[config.mk]
export PLATFORM = asap7
export DESIGN_NAME = fc_mac_scheduler
export DESIGN_NICKNAME = d
export VERILOG_FILES = /design/src/rtl/fc_mac_scheduler.sv
export SDC_FILE = /design/constraint.sdc
export NUM_CORES = 1
export LEC_CHECK = 0
export BUFFER_PORTS_ARGS = -buffer_cell BUFx2_ASAP7_75t_R
export CORE_MARGIN = 1
export CORE_UTILIZATION = 48
export CORNER = TC
export CTS_CLUSTER_DIAMETER = 15
export CTS_CLUSTER_SIZE = 25
export DETAILED_ROUTE_END_ITERATION = 8
export PLACE_DENSITY = 0.82
export SLEW_MARGIN = 20
export SYNTH_ARGS = -nofsm -noshare
export SYNTH_HDL_FRONTEND = slang
export SYNTH_SLANG_ARGS = --single-unit
[constraint.sdc]
# times in ps, capacitances in fF
create_clock -name clk -period 355 [get_ports clk]
set_input_delay 53.25 -clock clk [delete_from_list [all_inputs] [get_ports clk]]
set_output_delay 53.25 -clock clk [all_outputs]
set_load 5 [all_outputs]
[src/rtl/fc_mac_scheduler.sv]
// Sequences one shared, externally pipelined FP multiply-accumulate unit through an
// N x M fully-connected layer, collects the M class scores and reports their argmax.
module fc_mac_scheduler #(
  parameter int N = 3,
  parameter int M = 2,
  localparam int AW_N = $clog2(N),
  localparam int AW_W = $clog2(N * M),
  localparam int CLW  = ($clog2(M) > 1) ? $clog2(M) : 1
) (
  input  logic            clk,
  input  logic            reset,
  input  logic            start,
  output logic            busy,
  output logic            done,
  output logic [CLW-1:0]  class_idx,
  output logic            err,
  output logic            rd_en,
  output logic [AW_N-1:0] feat_addr,
  output logic [AW_W-1:0] w_addr,
  output logic [CLW-1:0]  b_addr,
  output logic            mac_issue,
  output logic            mac_first,
  output logic            mac_last,
  input  logic            mac_ready,
  input  logic            res_valid,
  input  logic [31:0]     res_data
);

  localparam int RCW = $clog2(M + 1);

  typedef enum logic [1:0] {S_IDLE, S_ISSUE, S_DRAIN, S_DONE} state_t;

  function automatic logic is_nan(input logic [31:0] v);
    return (v[30:23] == 8'hFF) && (v[22:0] != 23'd0);
  endfunction

  // Strict sign-magnitude "a > b": signed zeros are equal, NaN never wins over a number.
  function automatic logic score_gt(input logic [31:0] a, input logic [31:0] b);
    logic res;
    if (is_nan(a)) begin
      res = 1'b0;
    end else if (is_nan(b)) begin
      res = 1'b1;
    end else if ((a[30:0] == 31'd0) && (b[30:0] == 31'd0)) begin
      res = 1'b0;
    end else if (a[31] != b[31]) begin
      res = !a[31];
    end else if (!a[31]) begin
      res = a[30:0] > b[30:0];
    end else begin
      res = a[30:0] < b[30:0];
    end
    return res;
  endfunction

  state_t          state_q, state_d;
  logic            s0_valid_q, s0_valid_d;
  logic            s1_valid_q, s1_valid_d;
  logic            s1_first_q, s1_first_d;
  logic            s1_last_q, s1_last_d;
  logic [AW_N-1:0] i_q, i_d;
  logic [CLW-1:0]  j_q, j_d;
  logic [AW_W-1:0] w_q, w_d;
  logic [RCW-1:0]  cnt_q, cnt_d;
  logic [31:0]     best_q, best_d;
  logic [CLW-1:0]  best_idx_q, best_idx_d;
  logic [CLW-1:0]  class_idx_q, class_idx_d;
  logic            err_q, err_d;
  logic            busy_q, busy_d;
  logic            done_q, done_d;

  logic adv;
  logic res_ok;

  assign adv = !s1_valid_q || mac_ready;

  // State and datapath registers
  always_ff @(posedge clk) begin
    if (reset) begin
      state_q     <= S_IDLE;
      s0_valid_q  <= 1'b0;
      s1_valid_q  <= 1'b0;
      s1_first_q  <= 1'b0;
      s1_last_q   <= 1'b0;
      i_q         <= '0;
      j_q         <= '0;
      w_q         <= '0;
      cnt_q       <= '0;
      best_q      <= 32'd0;
      best_idx_q  <= '0;
      class_idx_q <= '0;
      err_q       <= 1'b0;
      busy_q      <= 1'b0;
      done_q      <= 1'b0;
    end else begin
      state_q     <= state_d;
      s0_valid_q  <= s0_valid_d;
      s1_valid_q  <= s1_valid_d;
      s1_first_q  <= s1_first_d;
      s1_last_q   <= s1_last_d;
      i_q         <= i_d;
      j_q         <= j_d;
      w_q         <= w_d;
      cnt_q       <= cnt_d;
      best_q      <= best_d;
      best_idx_q  <= best_idx_d;
      class_idx_q <= class_idx_d;
      err_q       <= err_d;
      busy_q      <= busy_d;
      done_q      <= done_d;
    end
  end

  // Next-state, issue pipeline, score collection and argmax
  always_comb begin
    state_d     = state_q;
    s0_valid_d  = s0_valid_q;
    s1_valid_d  = s1_valid_q;
    s1_first_d  = s1_first_q;
    s1_last_d   = s1_last_q;
    i_d         = i_q;
    j_d         = j_q;
    w_d         = w_q;
    cnt_d       = cnt_q;
    best_d      = best_q;
    best_idx_d  = best_idx_q;
    class_idx_d = class_idx_q;
    err_d       = err_q;
    busy_d      = busy_q;
    done_d      = 1'b0;

    res_ok = res_valid && ((state_q == S_ISSUE) || (state_q == S_DRAIN)) &&
             (cnt_q != RCW'(M));

    if (res_ok) begin
      cnt_d = cnt_q + RCW'(1);
      if ((cnt_q == '0) || score_gt(res_data, best_q)) begin
        best_d     = res_data;
        best_idx_d = CLW'(cnt_q);
      end else begin
        best_d     = best_q;
      end
    end else if (res_valid) begin
      err_d = 1'b1;
    end else begin
      cnt_d = cnt_q;
    end

    case (state_q)
      S_IDLE: begin
        if (start) begin
          state_d    = S_ISSUE;
          s0_valid_d = 1'b1;
          s1_valid_d = 1'b0;
          i_d        = '0;
          j_d        = '0;
          w_d        = '0;
          cnt_d      = '0;
          best_d     = 32'd0;
          best_idx_d = '0;
          err_d      = 1'b0;
          busy_d     = 1'b1;
        end else begin
          state_d = S_IDLE;
        end
      end
      S_ISSUE: begin
        if (adv) begin
          s1_valid_d = s0_valid_q;
          s1_first_d = (i_q == '0);
          s1_last_d  = (i_q == AW_N'(N - 1));
          if (s0_valid_q && (i_q == AW_N'(N - 1)) && (j_q == CLW'(M - 1))) begin
            s0_valid_d = 1'b0;
            i_d        = '0;
            j_d        = '0;
            w_d        = '0;
          end else if (s0_valid_q && (i_q == AW_N'(N - 1))) begin
            i_d = '0;
            j_d = j_q + CLW'(1);
            w_d = w_q + AW_W'(1);
          end else if (s0_valid_q) begin
            i_d = i_q + AW_N'(1);
            w_d = w_q + AW_W'(1);
          end else begin
            i_d = i_q;
          end
        end else begin
          s1_valid_d = s1_valid_q;
        end
        // Final issue accepted with the read stage already empty
        if (s1_valid_q && mac_ready && !s0_valid_q) begin
          if (cnt_d == RCW'(M)) begin
            state_d     = S_DONE;
            done_d      = 1'b1;
            busy_d      = 1'b0;
            class_idx_d = best_idx_d;
          end else begin
            state_d = S_DRAIN;
          end
        end else begin
          state_d = S_ISSUE;
        end
      end
      S_DRAIN: begin
        if (cnt_d == RCW'(M)) begin
          state_d     = S_DONE;
          done_d      = 1'b1;
          busy_d      = 1'b0;
          class_idx_d = best_idx_d;
        end else begin
          state_d = S_DRAIN;
        end
      end
      S_DONE: begin
        state_d = S_IDLE;
      end
      default: begin
        state_d = S_IDLE;
      end
    endcase
  end

  assign busy      = busy_q;
  assign done      = done_q;
  assign class_idx = class_idx_q;
  assign err       = err_q;
  assign rd_en     = s0_valid_q && adv;
  assign feat_addr = i_q;
  assign w_addr    = w_q;
  assign b_addr    = j_q;
  assign mac_issue = s1_valid_q;
  assign mac_first = s1_valid_q && s1_first_q;
  assign mac_last  = s1_valid_q && s1_last_q;

endmodule

# Word-level counts from Yosys, hierarchy flattened
# Cells that the tools add are included.
# classes
n_addsub	4
order_cmp	2
n_eq_ne	15
n_mux	57
reduce_logical	35
# ops
cell	count
32-bit 2-to-1 mux	4
31-bit zero test	2
23-bit nonzero test	2
31-bit greater-than comparator	1
31-bit < comparator	1
1-bit 2-to-1 mux	30
2-bit 2-to-1 mux	9
8-bit == test (second input constant)	2
3-bit 2-to-1 mux	5
1-bit logical AND	12
4-bit AND reduction	3
1-bit one-hot mux with 2 select lines	5
2-bit == test (second input constant)	4
2-bit one-hot mux with 4 select lines	1
2-bit zero test	3
2-bit inequality test (second input constant)	3
3-bit one-hot mux with 2 select lines	1
3-bit AND reduction	2
2-bit by 1-bit adder with 2-bit output (second input constant)	2
2-bit by 1-bit inequality test with 1-bit output (second input constant)	2
4-bit by 2-bit inequality test with 1-bit output (second input constant)	1
2-bit one-hot mux with 2 select lines	1
2-bit AND reduction	2
2-bit nonzero test	2
9 further kinds	13
# totals
register_bits	51
inputBits	37
out_inout_bits	14
word_cells	128

# Logic depth before layout (Yosys ltp)
# Gate-level depths: netlist of the first run.
# logic_depth
depth_word	13
mapped_depth	9

# Worst setup path before layout of the first run
# No wires, ideal clock.
# synth_timing
path_type	reg2reg
from	reg best_q[13]
to	reg best_q[23]
setup_ps	18.0
arrival_ps	343.3
required_ps	337.0
setup_slack_ps	-6.3
path_stages_with_launch	10
path_buffers	1
path_cell_list	DFFHQNx1 -> XOR2x2 -> AND4x2 -> AND5x2 -> AO211x2 -> AO211x2 -> AO31x2 -> BUFx6f -> AND2x4 -> OA21x2
# synth_between
elab_chain_len	12
# synth_rtl
element	line_no	source
from (decl)	65	logic [31:0] best_q, best_d;
from (signal assigned)	105	best_q <= best_d;
31-bit greater-than comparator or 31-bit < comparator (tied branches)	49, 51	
1-bit 2-to-1 mux	48	end else if (!a[31]) begin
1-bit 2-to-1 mux	46	end else if (a[31] != b[31]) begin
1-bit 2-to-1 mux	44	end else if ((a[30:0] == 31'd0) && (b[30:0] == 31'd0)) begin
1-bit 2-to-1 mux *	42	end else if (is_nan(b)) begin
1-bit 2-to-1 mux *	40	if (is_nan(a)) begin
1-bit 2-to-1 mux *	135	if (res_ok) begin
1-bit logical OR *	137	if ((cnt_q == '0) || score_gt(res_data, best_q)) begin
32-bit 2-to-1 mux *	137	
32-bit 2-to-1 mux *	135	
32-bit 2-to-1 mux	151	if (start) begin
32-bit 2-to-1 mux *	149	case (state_q)
# Every way passes the cells marked *; elsewhere a longest branch is shown, timed or not. The select of a mux whose other input is x is not followed.
# A chain may end at the register's enable or synchronous reset.

# Worst setup path in the final report of the first run
# layout_timing
from	reg best_q[22]
to	reg best_q[13]
# Same word-level chain as after synthesis.

==> results by group, run 1 <==
CTS
  – Sink Count: 51
  – Worst skew pair latency: between 60 and 70 ps
  – H-Tree Depth: 2
  – CTS tree: built
  – Total CTS buffers: 5
  – Clock transition at path regs: 53 ps
  – CTS Buffer Depth: 2
  – Root Buffer: BUFx2

STA
  – Final Skew: approximately 6.7 ps
  – Tightest Pin Transition: ~94 ps
  – Final hold vios: 0
  – Hold WS: 9.54 ps
  – Fmax: 2.67 GHz
  – RSZ-0062 raised after global routing: yes
  – Final period util: 106%
  – Final worst slack: -20.2 ps
  – Minimum clock period: 375 ps
  – Max transition margin: a little over two thirds
  – Fin. max-slew vios: 0
  – # setup viols final: 32

Floorplan
  – Die X-Extent: 12.1 um
  – Site Rows: 37
  – Core area: 101 um^2
  – Die height: around 12 um
  – Die footprint: 148 um^2
  – Number of top-level pins: 51
  – Starting Density: between 40% and 50%

Finish
  – Fraction of layout cells with a size suffix above 1: 55.8%
  – Area Overhead vs Synth: 26.2%
  – Fillers: around 540
  – Fin util: between 60% and 70%
  – Multi-input gate area in the final layout: between 30 and 40 um^2
  – Nets: ~530
  – Non-filler instance count after layout: 567
  – Sequential cell area: 14.9 um^2
  – Antenna diodes: 0

Hold path
  – WHS Endpoint: b_addr
  – Hold WC Path Type: primary input to register
  – Hold path start: reset
  – Hold depth: 2

Setup path
  – Startpoint types: register
  – Data arrival, critical path: about 430 ps
  – Most used cell, CP: AND5x1
  – Cell breakdown of the critical path: XOR2x2 -> AND5x1 -> AND5x1 -> AND2x2 -> AOI221x1 -> AO31x2 -> BUFx24 -> NOR2x1 -> OA21x2
  – Crit-path max FO: 25
  – Setup slack, reg-to-reg: -20 ps
  – R2r endpoint: best_q[13]
  – Max incr delay on CP: 77 ps
  – Capturing element type of the critical path: register
  – Crit path kind: register to register
  – Reg-to-reg startpoint: best_q[22]
  – Crit path max-delay cell type: DFFHQNx1
  – Worst EP required: 407 ps
  – Worst Reg-to-Reg Cells: 9

Synth
  – Syn avg cell area: between 0.1 and 0.15 um^2
  – Synth cell count leaders: OA21x2, DFFHQNx1, NOR2x1
  – Yosys reg bits: 51
  – Async SR Flop Fraction: 0%
  – Synth top area share: 30.1%
  – Leading area contributor after synthesis: DFFHQNx1
  – Top-count cell post-synth: OA21x2
  – Post-synthesis instance total: 380
  – Syn nets: between 400 and 500
  – Synth warnings: 1
  – Sequential area share after synthesis: 30.1%
  – Top FF cell, synth: DFFHQNx1
  – Top cells by area, synth: DFFHQNx1, OA21x2, NOR2x1, XOR2x2, AND2x2
  – Mapped Area: 49.4 um^2
  – Synth cell types: 36

Pwr
  – Clock network fraction of total power: 22.9%
  – NetSw: 187 uW
  – Power Dens Cells: 9390 nW/um^2
  – Leak: 0.0619 uW
  – Sequential Power Share: a little over a third
  – VDD IR max: 3.18 mV
  – Sw Ratio: 31.8%
  – Internal Dissipation: 399 uW
  – Gate power share: approximately 41%

Place
  – DP Wirelength: 804 um
  – # port buffers: 50
  – Gp weighted congestion: 0.588
  – Placed cells: between 500 and 600

Route
  – Pre-antenna DRT Iters: 4
  – Total Routed Length: 1000 um
  – Vias per inst: 6.81
  – Antenna Nets Post-Route: 0
  – DR iter-0 viols: 79
  – DRC errors left: 0
  – Via count: 3862
  – Routed wire per std cell: ~1.8 um

Status
  – Failing checks: setup timing
  – Status: complete, but fails checks

GRT
  – Vias in the first global route: between 3000 and 4000
  – Largest net degree at the start of global routing: 36
  – GRT Total Usage: under 10%
  – Aggregate global routing overflow: 0
  – First-pass GRT wire length: about 1700 um

Job
  – Max Cap Viol: 0
-- state kept, by name (all words and copies together) (netlist names) --
register / count
busy: 1
s1_first_q: 1
best_idx_q: 1
done: 1
cnt_q: 2
s0_valid_q: 1
best_q: 32
s1_last_q: 1
b_addr: 1
err: 1
state_q: 2
mac_issue: 1
feat_addr: 2
w_addr: 3
class_idx: 1
-- worst max-delay path: cells and delay by family (launching register included) --
kind            cells  cell delay, ps
xor+xnor            1              43
simple gates        4             131
compound gates      3              73
flops               1              77
buf+inv             1              32
-- cells in the final DEF, fill, tap and decap left out, drive strengths merged, types with 7 or more instances in the layout --
cell and count:
BUF 122, OA21 53, DFFHQN 51, NOR2 47, AND2 43, INV 28, XOR2 23, AND4 19
AND3 14, OR2 10, AND5 10, OA211 9, AO22 8, OR4 8, OR3 7, AO21 7
-- worst max path at each step --
stage	from	end	slack [ps]
floorplan	best_q[13]	best_q[23]	-6
global placement	res_data[14]	best_q[3]	-24
detailed placement	res_data[13]	best_q[3]	-24
CTS	best_q[22]	best_q[11]	-16
global route	best_q[22]	best_q[14]	-30
finish	best_q[22]	best_q[13]	-20
-- metrics by stage --
| step | power, uW | setup WS, ps | cell area (um^2) | TNS, ps |
|---|---|---|---|---|
| CTS | 587 | -15.6 | 62.3 | -415 |
| floorplan | 399 | -6.31 | 50.1 | -145 |
| global placement | 456 | -23.7 | 60.9 | -680 |
| finish | 586 | -20.2 | 62.4 | -488 |
| detailed placement | 459 | -24.5 | 60.9 | -699 |
| global route | 604 | -30.1 | 62.4 | -792 |
-- power by group through the flow --
stage | Sequential, uW | Combinational (uW) | Clock [uW]
2_1_floorplan | 220 | 179 | 0
3_3_place_gp | 218 | 238 | 0
3_5_place_dp | 218 | 241 | 0
4_1_cts | 210 | 242 | 135
5_1_grt | 212 | 252 | 140
6_report | 210 | 242 | 134
-- metal layers --
metal / routed length [um] / track usage (%) / vias up
M1: - / - / 1573
M2: 377 / 18.0 / 2076
M3: 523 / 18.8 / 175
M4: 70 / 2.18 / 38
M5: 32 / 2.39 / 0
M6: 0 / 0 / 0
M7: 0 / 0 / -
-- cell families (layout without fill, tap and decap cells) --
| logic type | count (synthesis) | count (layout) | share of synthesized area (%) |
|---|---|---|---|
| AOI/OAI and AO/OA | 97 | 97 | 22.8 |
| buffers and inverters | 37 | 150 | 4.75 |
| and+or+nand+nor | 167 | 167 | 33.3 |
| xor gates and xnor gates | 26 | 26 | 8.47 |
| adders and majority gates | 2 | 2 | 0.531 |
| DFF | 51 | 51 | 30.1 |
-- area by class of cell --
class | instances | area share (%)
clock inverter | 1 | 0.187
tap | 74 | 3.46
clock buffer | 7 | 1.99
multi-input combinational | 292 | 52.7
sequential | 51 | 23.8
timing repair buffer | 115 | 15.9
inverter | 27 | 1.89
-- timing repair --
item                                    in CTS  in global routing
pin swaps                                    0                  0
setup buffers                                0                  1
hold buffers                                 0                  0
resized for setup                            0                  0
endpoints found under the setup margin      32                 32
Note: power is estimated with default switching activity, not from simulation.
==> run 2, diff against run 1 <==
ABC_AREA = 1   (was unset)
CELL_PAD_IN_SITES_DETAIL_PLACEMENT = 0   (was unset)
CELL_PAD_IN_SITES_GLOBAL_PLACEMENT = 1   (was unset)
CORE_UTILIZATION = 42   (was 48)
CTS_CLUSTER_SIZE = 40   (was 25)
PLACE_DENSITY = 0.88   (was 0.82)
==> run 2 against run 1 <==
  * Die area rose by 29%
  * Global-route usage fell by 1.4 points
  * First-iteration DRC count fell by 71%
  * Final area rose by 14%
  * Worst hold slack got worse by 4.4 ps
  * Sequential power rose by 11%
  * Highest routed layer unchanged
  * Largest cell class unchanged
  * Register-to-register slack improved by 18 ps
  * The flow still finishes with violations (setup timing)
  * Clock skew fell by 0.75 ps
  * Sequential cell count did not move
  * Synthesized cell count rose by 28%
  * Maximum frequency rose by 5.2%
  * Sequential share of layout area fell by 2.9 points
==> results by group, run 2 <==
Pwr
  – Leak: 0.0628 uW (+1.5%)
  – Power Dens Cells: 9870 nW/um^2 (+5.1%)
  – VDD IR max: 2.91 mV (-8.4%)
  – Total chip power: 700 uW (+19%)

Place
  – # port buffers: 50 (unchanged)
  – Placement Setup Slack: -13.8 ps (+10.7 ps)
  – Post-DP Area: 69.1 um^2 (+13%)
  – Gp weighted congestion: 0.538 (-8.5%)
  – DP Wirelength: 889 um (+11%)

Route
  – Wl on M2: 419 um (+11%)
  – M4 wire length: 80 um (+14%)
  – Routed wire per std cell: 1.56 um (-12%)
  – Total Routed Length: 1080 um (+7.2%)
  – Max layer used: M5
  – Pre-antenna DRT Iters: 3 (-1)
  – DRC errors left: 0 (unchanged)
  – Via count: 4184 (+8.3%)
  – Antenna Nets Post-Route: 0 (unchanged)
  – Vias per inst: 6.08 (-11%)
  – DR iter-0 viols: 23 (-71%)
  – M3 wire len: 544 um (+4.0%)

Status
  – Status: complete, but fails checks
  – Failing checks: setup timing

Hold path
  – Hold depth: 2 (unchanged)
  – Hold WC Path Type: primary input to register
  – Hold path start: reset
  – WHS Endpoint: state_q[0]

GRT
  – Largest net degree at the start of global routing: 29 (-19%)
  – Vias in the first global route: 4277 (+14%)
  – Aggregate global routing overflow: 0 (unchanged)
  – GRT Total Usage: 7.13% (-1.4 points)
  – First-pass GRT wire length: 1830 um (+7.7%)

Finish
  – Nets: 638 (+21%)
  – Antenna diodes: 0 (unchanged)
  – Max reg flops: 32 (unchanged)
  – Largest Register: best_q
  – Post-route cell area: 70.9 um^2 (+14%)
  – Commonest cells after routing, fill and taps aside: INVx1, BUFx3, OAI21x1, AOI21x1, DFFHQNx1
  – Fraction of layout cells with a size suffix above 1: 37.9% (-18 points)
  – Commonest non-fill, non-tap cell in the layout: INVx1
  – Area Overhead vs Synth: 21.1%

Synth
  – Synth warnings: 1 (unchanged)
  – Synth cell types: 32 (-11%)
  – Syn nets: 523 (+25%)
  – Top cells by area, synth: DFFHQNx1, AOI21x1, OAI21x1, NOR2x2, NOR2x1
  – Synth cell count leaders: INVx1, AOI21x1, DFFHQNx1, OAI21x1, NOR2x1
  – Async SR Flop Fraction: 0% (unchanged)
  – Mapped Area: 58.5 um^2 (+18%)
  – Syn avg cell area: 0.120 um^2 (-7.4%)
  – Top FF cell, synth: DFFHQNx1
  – Top-count cell post-synth: INVx1
  – Yosys reg bits: 51 (unchanged)
  – Post-synthesis instance total: 486 (+28%)
  – Synth top area share: 25.4% (-4.7 points)
  – Sequential area share after synthesis: 25.4% (-4.7 points)
  – Leading area contributor after synthesis: DFFHQNx1

Setup path
  – Most used cell, CP: OAI21x1
  – Crit path max-delay family: compound AO/OA/AOI/OAI gates
  – Worst Reg-to-Reg Cells: 14 (+5)
  – Max incr delay on CP: 72 ps (-5 ps)
  – Crit-path max FO: 13 (-48%)
  – Setup slack, reg-to-reg: -2 ps (+18 ps)
  – Worst Path Buf+Inv: 3 (+2)
  – Capturing element type of the critical path: register
  – Worst EP required: 403 ps (-4 ps)
  – Data arrival, critical path: 404 ps (-22 ps)
  – Crit path max-delay cell type: DFFHQNx1
  – Startpoint types: register
  – Cell breakdown of the critical path: NAND2x1 -> OAI21x1 -> BUFx3 -> OAI21x1 -> OAI21x1 -> INVx1 -> OAI21x1 -> OAI21x1 -> NAND2x1 -> AOI21x1 -> OAI21x1 -> BUFx6f -> AND2x2 -> NOR2x2
  – Crit path kind: register to register
  – Reg-to-reg startpoint: best_q[30]
  – R2r endpoint: best_q[2]

STA
  – Hold WS: 5.14 ps (-4.40 ps)
  – Final hold vios: 0 (unchanged)
  – Fmax: 2.80 GHz (+5.2%)
  – RSZ-0062 raised after global routing: yes
  – Fin. max-slew vios: 0 (unchanged)
  – Final period util: 101% (-5.2 points)
  – # setup viols final: 7 (-78%)
  – Minimum clock period: 357 ps (-18.4 ps)
  – Final worst slack: -1.79 ps (+18.4 ps)
  – Max transition margin: 73.1% (+2.4 points)
  – Final Skew: 5.94 ps (-0.745 ps)
  – Tightest Pin Transition: 86.1 ps (-7.54 ps)

CTS
  – Worst skew pair latency: 62 ps (about the same)
  – Total CTS buffers: 5 (unchanged)
  – CTS tree: built
  – CTS Buffer Depth: 2 (unchanged)
  – H-Tree Depth: 2 (unchanged)
  – Hold Buf Count CTS: 0 (unchanged)
  – Sink Count: 51 (unchanged)
  – Root Buffer: BUFx4
  – Clock transition at path regs: 35 ps (-18 ps)

Floorplan
  – Starting Density: 42.8% (-6.2 points)
  – Site Rows: 43 (+16%)
  – Core area: 137 um^2 (+35%)
  – Number of top-level pins: 51 (unchanged)
  – Die footprint: 190 um^2 (+29%)
  – Die X-Extent: 13.8 um (+14%)
  – Die height: 13.8 um (+14%)

Job
  – Max Cap Viol: 0 (unchanged)
==> run 2: changes by cell type after synthesis, sizes merged, moves of 8 or more <==
cell | previous run | this run
NOR2 | 47 | 86
AND2 | 43 | 11
AND5 | 10 | 1
AND4 | 19 | 11
INV | 27 | 84
OA21 | 53 | 6
AO22 | 8 | 0
OAI21 | 3 | 51
XOR2 | 23 | 3
AOI21 | 2 | 51
OR2 | 10 | 0
NAND2 | 5 | 48
XNOR2 | 3 | 23
==> run 2: where the power goes <==
group	leakage, uW	total [uW]	switching, uW	internal [uW]
Clock	0.00103	96.0	63.8	32.2
Sequential	0.0113	234	21.0	213
Combinational	0.0504	369	210	159
Total	0.0628	700	295	404
==> run 2: layout make-up <==
type	instances	area (um^2)
inverter	84	3.76
tap	86	2.51
clock buffer	5	0.510
clock inverter	3	0.554
multi-input combinational	336	38.2
fill	718	65.8
timing repair buffer	123	10.5
sequential	51	14.9
==> run 2: per-stage QoR <==
step / instances / setup TNS [ps] / utilization, %
detailed placement: 674 / -207 / 50.6
global placement: 674 / -56.7 / 50.6
finish: 688 / -3.65 / 51.9
CTS: 682 / 0 / 51.4
floorplan: 486 / -285 / -
global route: 688 / -262 / 51.9
==> run 2: how the worst max path moves through the flow <==
stage / slack (ps) / start / cells past startpoint / endpoint
finish: -2 / best_q[30] / 14 / best_q[2]
global route: -12 / best_q[30] / 14 / best_q[0]
CTS: 1 / best_q[29] / 15 / best_q[10]
detailed placement: -14 / res_data[29] / 16 / best_q[25]
global placement: -7 / res_data[29] / 16 / best_q[24]
floorplan: -10 / best_q[22] / 15 / best_q[2]
==> run 2: cell families (layout without fill, tap and decap cells) <==
group           after synthesis  after routing  synth area share [%]
simple gates                181            181                  32.6
xor+xnor                     26             26                  7.20
compound gates              129            129                  25.2
flops                        51             51                  25.4
buf+inv                      99            215                  9.54
==> run 2: repair_timing <==
action | CTS | global route
setup buffers | 0 | 5
endpoints found under the hold margin | 0 | 0
resized for setup | 1 | 5
pin swaps | 1 | 3
endpoints found under the setup margin | 9 | 32
cloned | 0 | 1
==> run 2: metal layers <==
| layer | vias up | GRT usage, % |
|---|---|---|
| M3 | 145 | 15.3 |
| M2 | 2236 | 15.5 |
| M6 | 0 | 0 |
| M7 | - | 0 |
| M5 | 0 | 1.70 |
| M4 | 25 | 1.92 |
| M1 | 1778 | - |
==> run 3, diff against run 2 <==
PLACE_DENSITY = unset   (was 0.88)
PLACE_DENSITY_LB_ADDON = 0.1   (was unset)
==> run 3 against run 2 <==
  * The run now ends clean
  * Count of clock-buffer cells in the layout did not move
  * Critical path type unchanged
  * Cell count fell by 0.73%
  * Non-clock buffer count fell by 5
  * Largest cell class unchanged
  * Maximum frequency rose by 0.85%
  * Sequential share of layout area rose by 0.15 points
  * Highest routed layer unchanged
  * Worst hold slack improved by 0.59 ps
==> results by group, run 3 (synthesis gave the netlist of run 2 again) <==
Status
  – Status: completed

GRT
  – Aggregate global routing overflow: 0 (unchanged)
  – GR Layer Usage M2: 16.5% (+0.97 points)
  – Largest net degree at the start of global routing: 29 (unchanged)
  – GR Util M4: 2.16% (+0.25 points)
  – First-pass GRT wire length: 1820 um (-0.33%)
  – Global Route M3 Usage: 14.8% (-0.54 points)
  – GRT Max-Usage Layer: M2
  – GRT Total Usage: 7.29% (+0.17 points)
  – Vias in the first global route: 4097 (-4.2%)

CTS
  – Worst skew pair latency: 63 ps (about the same)
  – Root Buffer: BUFx4
  – CTS tree: built
  – Hold Buf Count CTS: 0 (unchanged)
  – Clock transition at path regs: 32 ps (-2 ps)
  – Sink Count: 51 (unchanged)
  – CTS Buffer Depth: 2 (unchanged)
  – Total CTS buffers: 5 (unchanged)
  – H-Tree Depth: 2 (unchanged)

Floorplan
  – Number of top-level pins: 51 (unchanged)
  – Die height: 13.8 um (unchanged)
  – Core area: 137 um^2 (unchanged)
  – Starting Density: 42.8% (unchanged)
  – Die X-Extent: 13.8 um (unchanged)
  – Site Rows: 43 (unchanged)
  – Die footprint: 190 um^2 (unchanged)

Finish
  – Fillers: 801 (+12%)
  – Commonest non-fill, non-tap cell in the layout: INVx1
  – Antenna diodes: 0 (unchanged)
  – Largest Register: best_q
  – Fin util: 51.5% (-0.36 points)
  – Commonest cells after routing, fill and taps aside: INVx1, BUFx3, OAI21x1, AOI21x1, DFFHQNx1
  – Nets: 633 (-0.78%)
  – Fraction of layout cells with a size suffix above 1: 37.2% (-0.69 points)
  – Area Overhead vs Synth: 20.3%
  – Max reg flops: 32 (unchanged)

Route
  – DR iter-0 viols: 86 (+270%)
  – Total Routed Length: 1080 um (unchanged)
  – Via count: 4168 (-0.38%)
  – Antenna Nets Post-Route: 0 (unchanged)
  – DRC errors left: 0 (unchanged)
  – Routed wire per std cell: 1.57 um (+0.73%)
  – Pre-antenna DRT Iters: 2 (-1)
  – Vias per inst: 6.10 (+0.35%)

Pwr
  – Sequential Power Share: 33.6% (about the same)
  – Gate power share: 52.4% (-0.4 points)
  – Sw Ratio: 42.4% (+0.26 points)
  – VDD IR max: 3.22 mV (+11%)
  – Internal Dissipation: 401 uW (-0.88%)
  – Leak: 0.0618 uW (-1.7%)
  – Clock network fraction of total power: 14.1% (+0.4 points)
  – NetSw: 296 uW (+0.20%)
  – Power Dens Cells: 9900 nW/um^2 (+0.28%)

Setup path
  – Capturing element type of the critical path: register
  – Crit path kind: register to register
  – Startpoint types: register
  – Worst EP required: 405 ps (+2 ps)
  – Crit-path max FO: 14 (+1)
  – Data arrival, critical path: 403 ps (about the same)

STA
  – Final period util: 99.7% (-0.85 points)
  – Final Skew: 4.40 ps (-1.55 ps)
  – # setup viols final: 0 (-7)
  – Fmax: 2.83 GHz (+0.85%)
  – Fin. max-slew vios: 0 (unchanged)
  – Max transition margin: 63.1% (-10 points)
  – Minimum clock period: 354 ps (-3.00 ps)
  – RSZ-0062 raised after global routing: yes
  – Tightest Pin Transition: 118 ps (+31.9 ps)
  – Final hold vios: 0 (unchanged)
  – Final worst slack: 1.21 ps (+3.00 ps)

Job
  – Max Cap Viol: 0 (unchanged)

Place
  – Gp weighted congestion: 0.506 (-5.9%)
  – Placement Setup Slack: -7.85 ps (+5.94 ps)
  – DP Wirelength: 874 um (-1.6%)
  – # port buffers: 50 (unchanged)

Hold path
  – Hold WC Path Type: primary input to register
run 3: cell types whose count changed in the layout (fill, tap and decap cells not counted), sizes merged:
| cell | previous run | this run |
|---|---|---|
| BUF | 128 | 123 |
run 3: per-layer routing:
metal  routed length, um  up-vias
M2                   439     2230
M4                    62       36
M7                     0        -
M3                   539      134
M5                    34        0
M6                     0        0
M1                     -     1768
run 3: final cells by class:
class / count / area (um^2) / area share (%)
clock buffer: 5 / 0.510 / 0.725
clock inverter: 3 / 0.539 / 0.767
inverter: 84 / 3.75 / 5.32
multi-input combinational: 336 / 38.1 / 54.2
sequential: 51 / 14.9 / 21.1
tap: 86 / 2.51 / 3.56
timing repair buffer: 118 / 10.1 / 14.3
run 3: power groups by stage:
stage / registers [uW] / clock network, uW / logic [uW]
after CTS: 234 / 102 / 366
final: 234 / 97.9 / 365
after floorplan: 250 / 0 / 281
after global placement: 242 / 0 / 361
after global routing: 236 / 106 / 384
after detailed placement: 242 / 0 / 363
run 3: worst max-delay path, stage by stage (launching register included):
cell      delay, ps
DFFHQNx1         65
INVx1            19
OAI21x1          24
NOR2x2           18
NAND2x2          17
NOR2x2           17
NAND2x2          21
INVx3            10
NAND2x2          10
OAI21x1          12
NAND2x1          16
AOI21x1          16
OAI21x1          27
BUFx6f           32
OAI21x1          17
NOR2x2           13
run 3: path summary, 6_finish.rpt:
check	from	to	slack, ps	depth (start not counted)
worst max-delay path	best_q[29]	best_q[10]	1	15
worst min register to register	w_addr[0]	w_addr[0]	66	2
worst min-delay path	reset	state_q[0]	6	2
worst max register to register	best_q[29]	best_q[10]	1	15
run 3: timing repair:
action	CTS	global route
resized for setup	0	3
setup buffers	1	0
cloned	0	0
setup endpoints to repair	29	32
pin swaps	0	4
run 3: per-stage QoR:
| step | TNS [ps] | instances | instance area [um^2] | hold slack, ps | total power [uW] |
|---|---|---|---|---|---|
| finish | 0 | 683 | 70.4 | 5.74 | 697 |
| CTS | 0 | 683 | 70.2 | 4.54 | 702 |
| floorplan | -285 | 486 | 58.5 | 48.0 | 531 |
| detailed placement | -172 | 674 | 69.0 | 66.3 | 606 |
| global placement | -114 | 674 | 69.0 | 65.7 | 604 |
| global route | -333 | 683 | 70.4 | 4.04 | 726 |
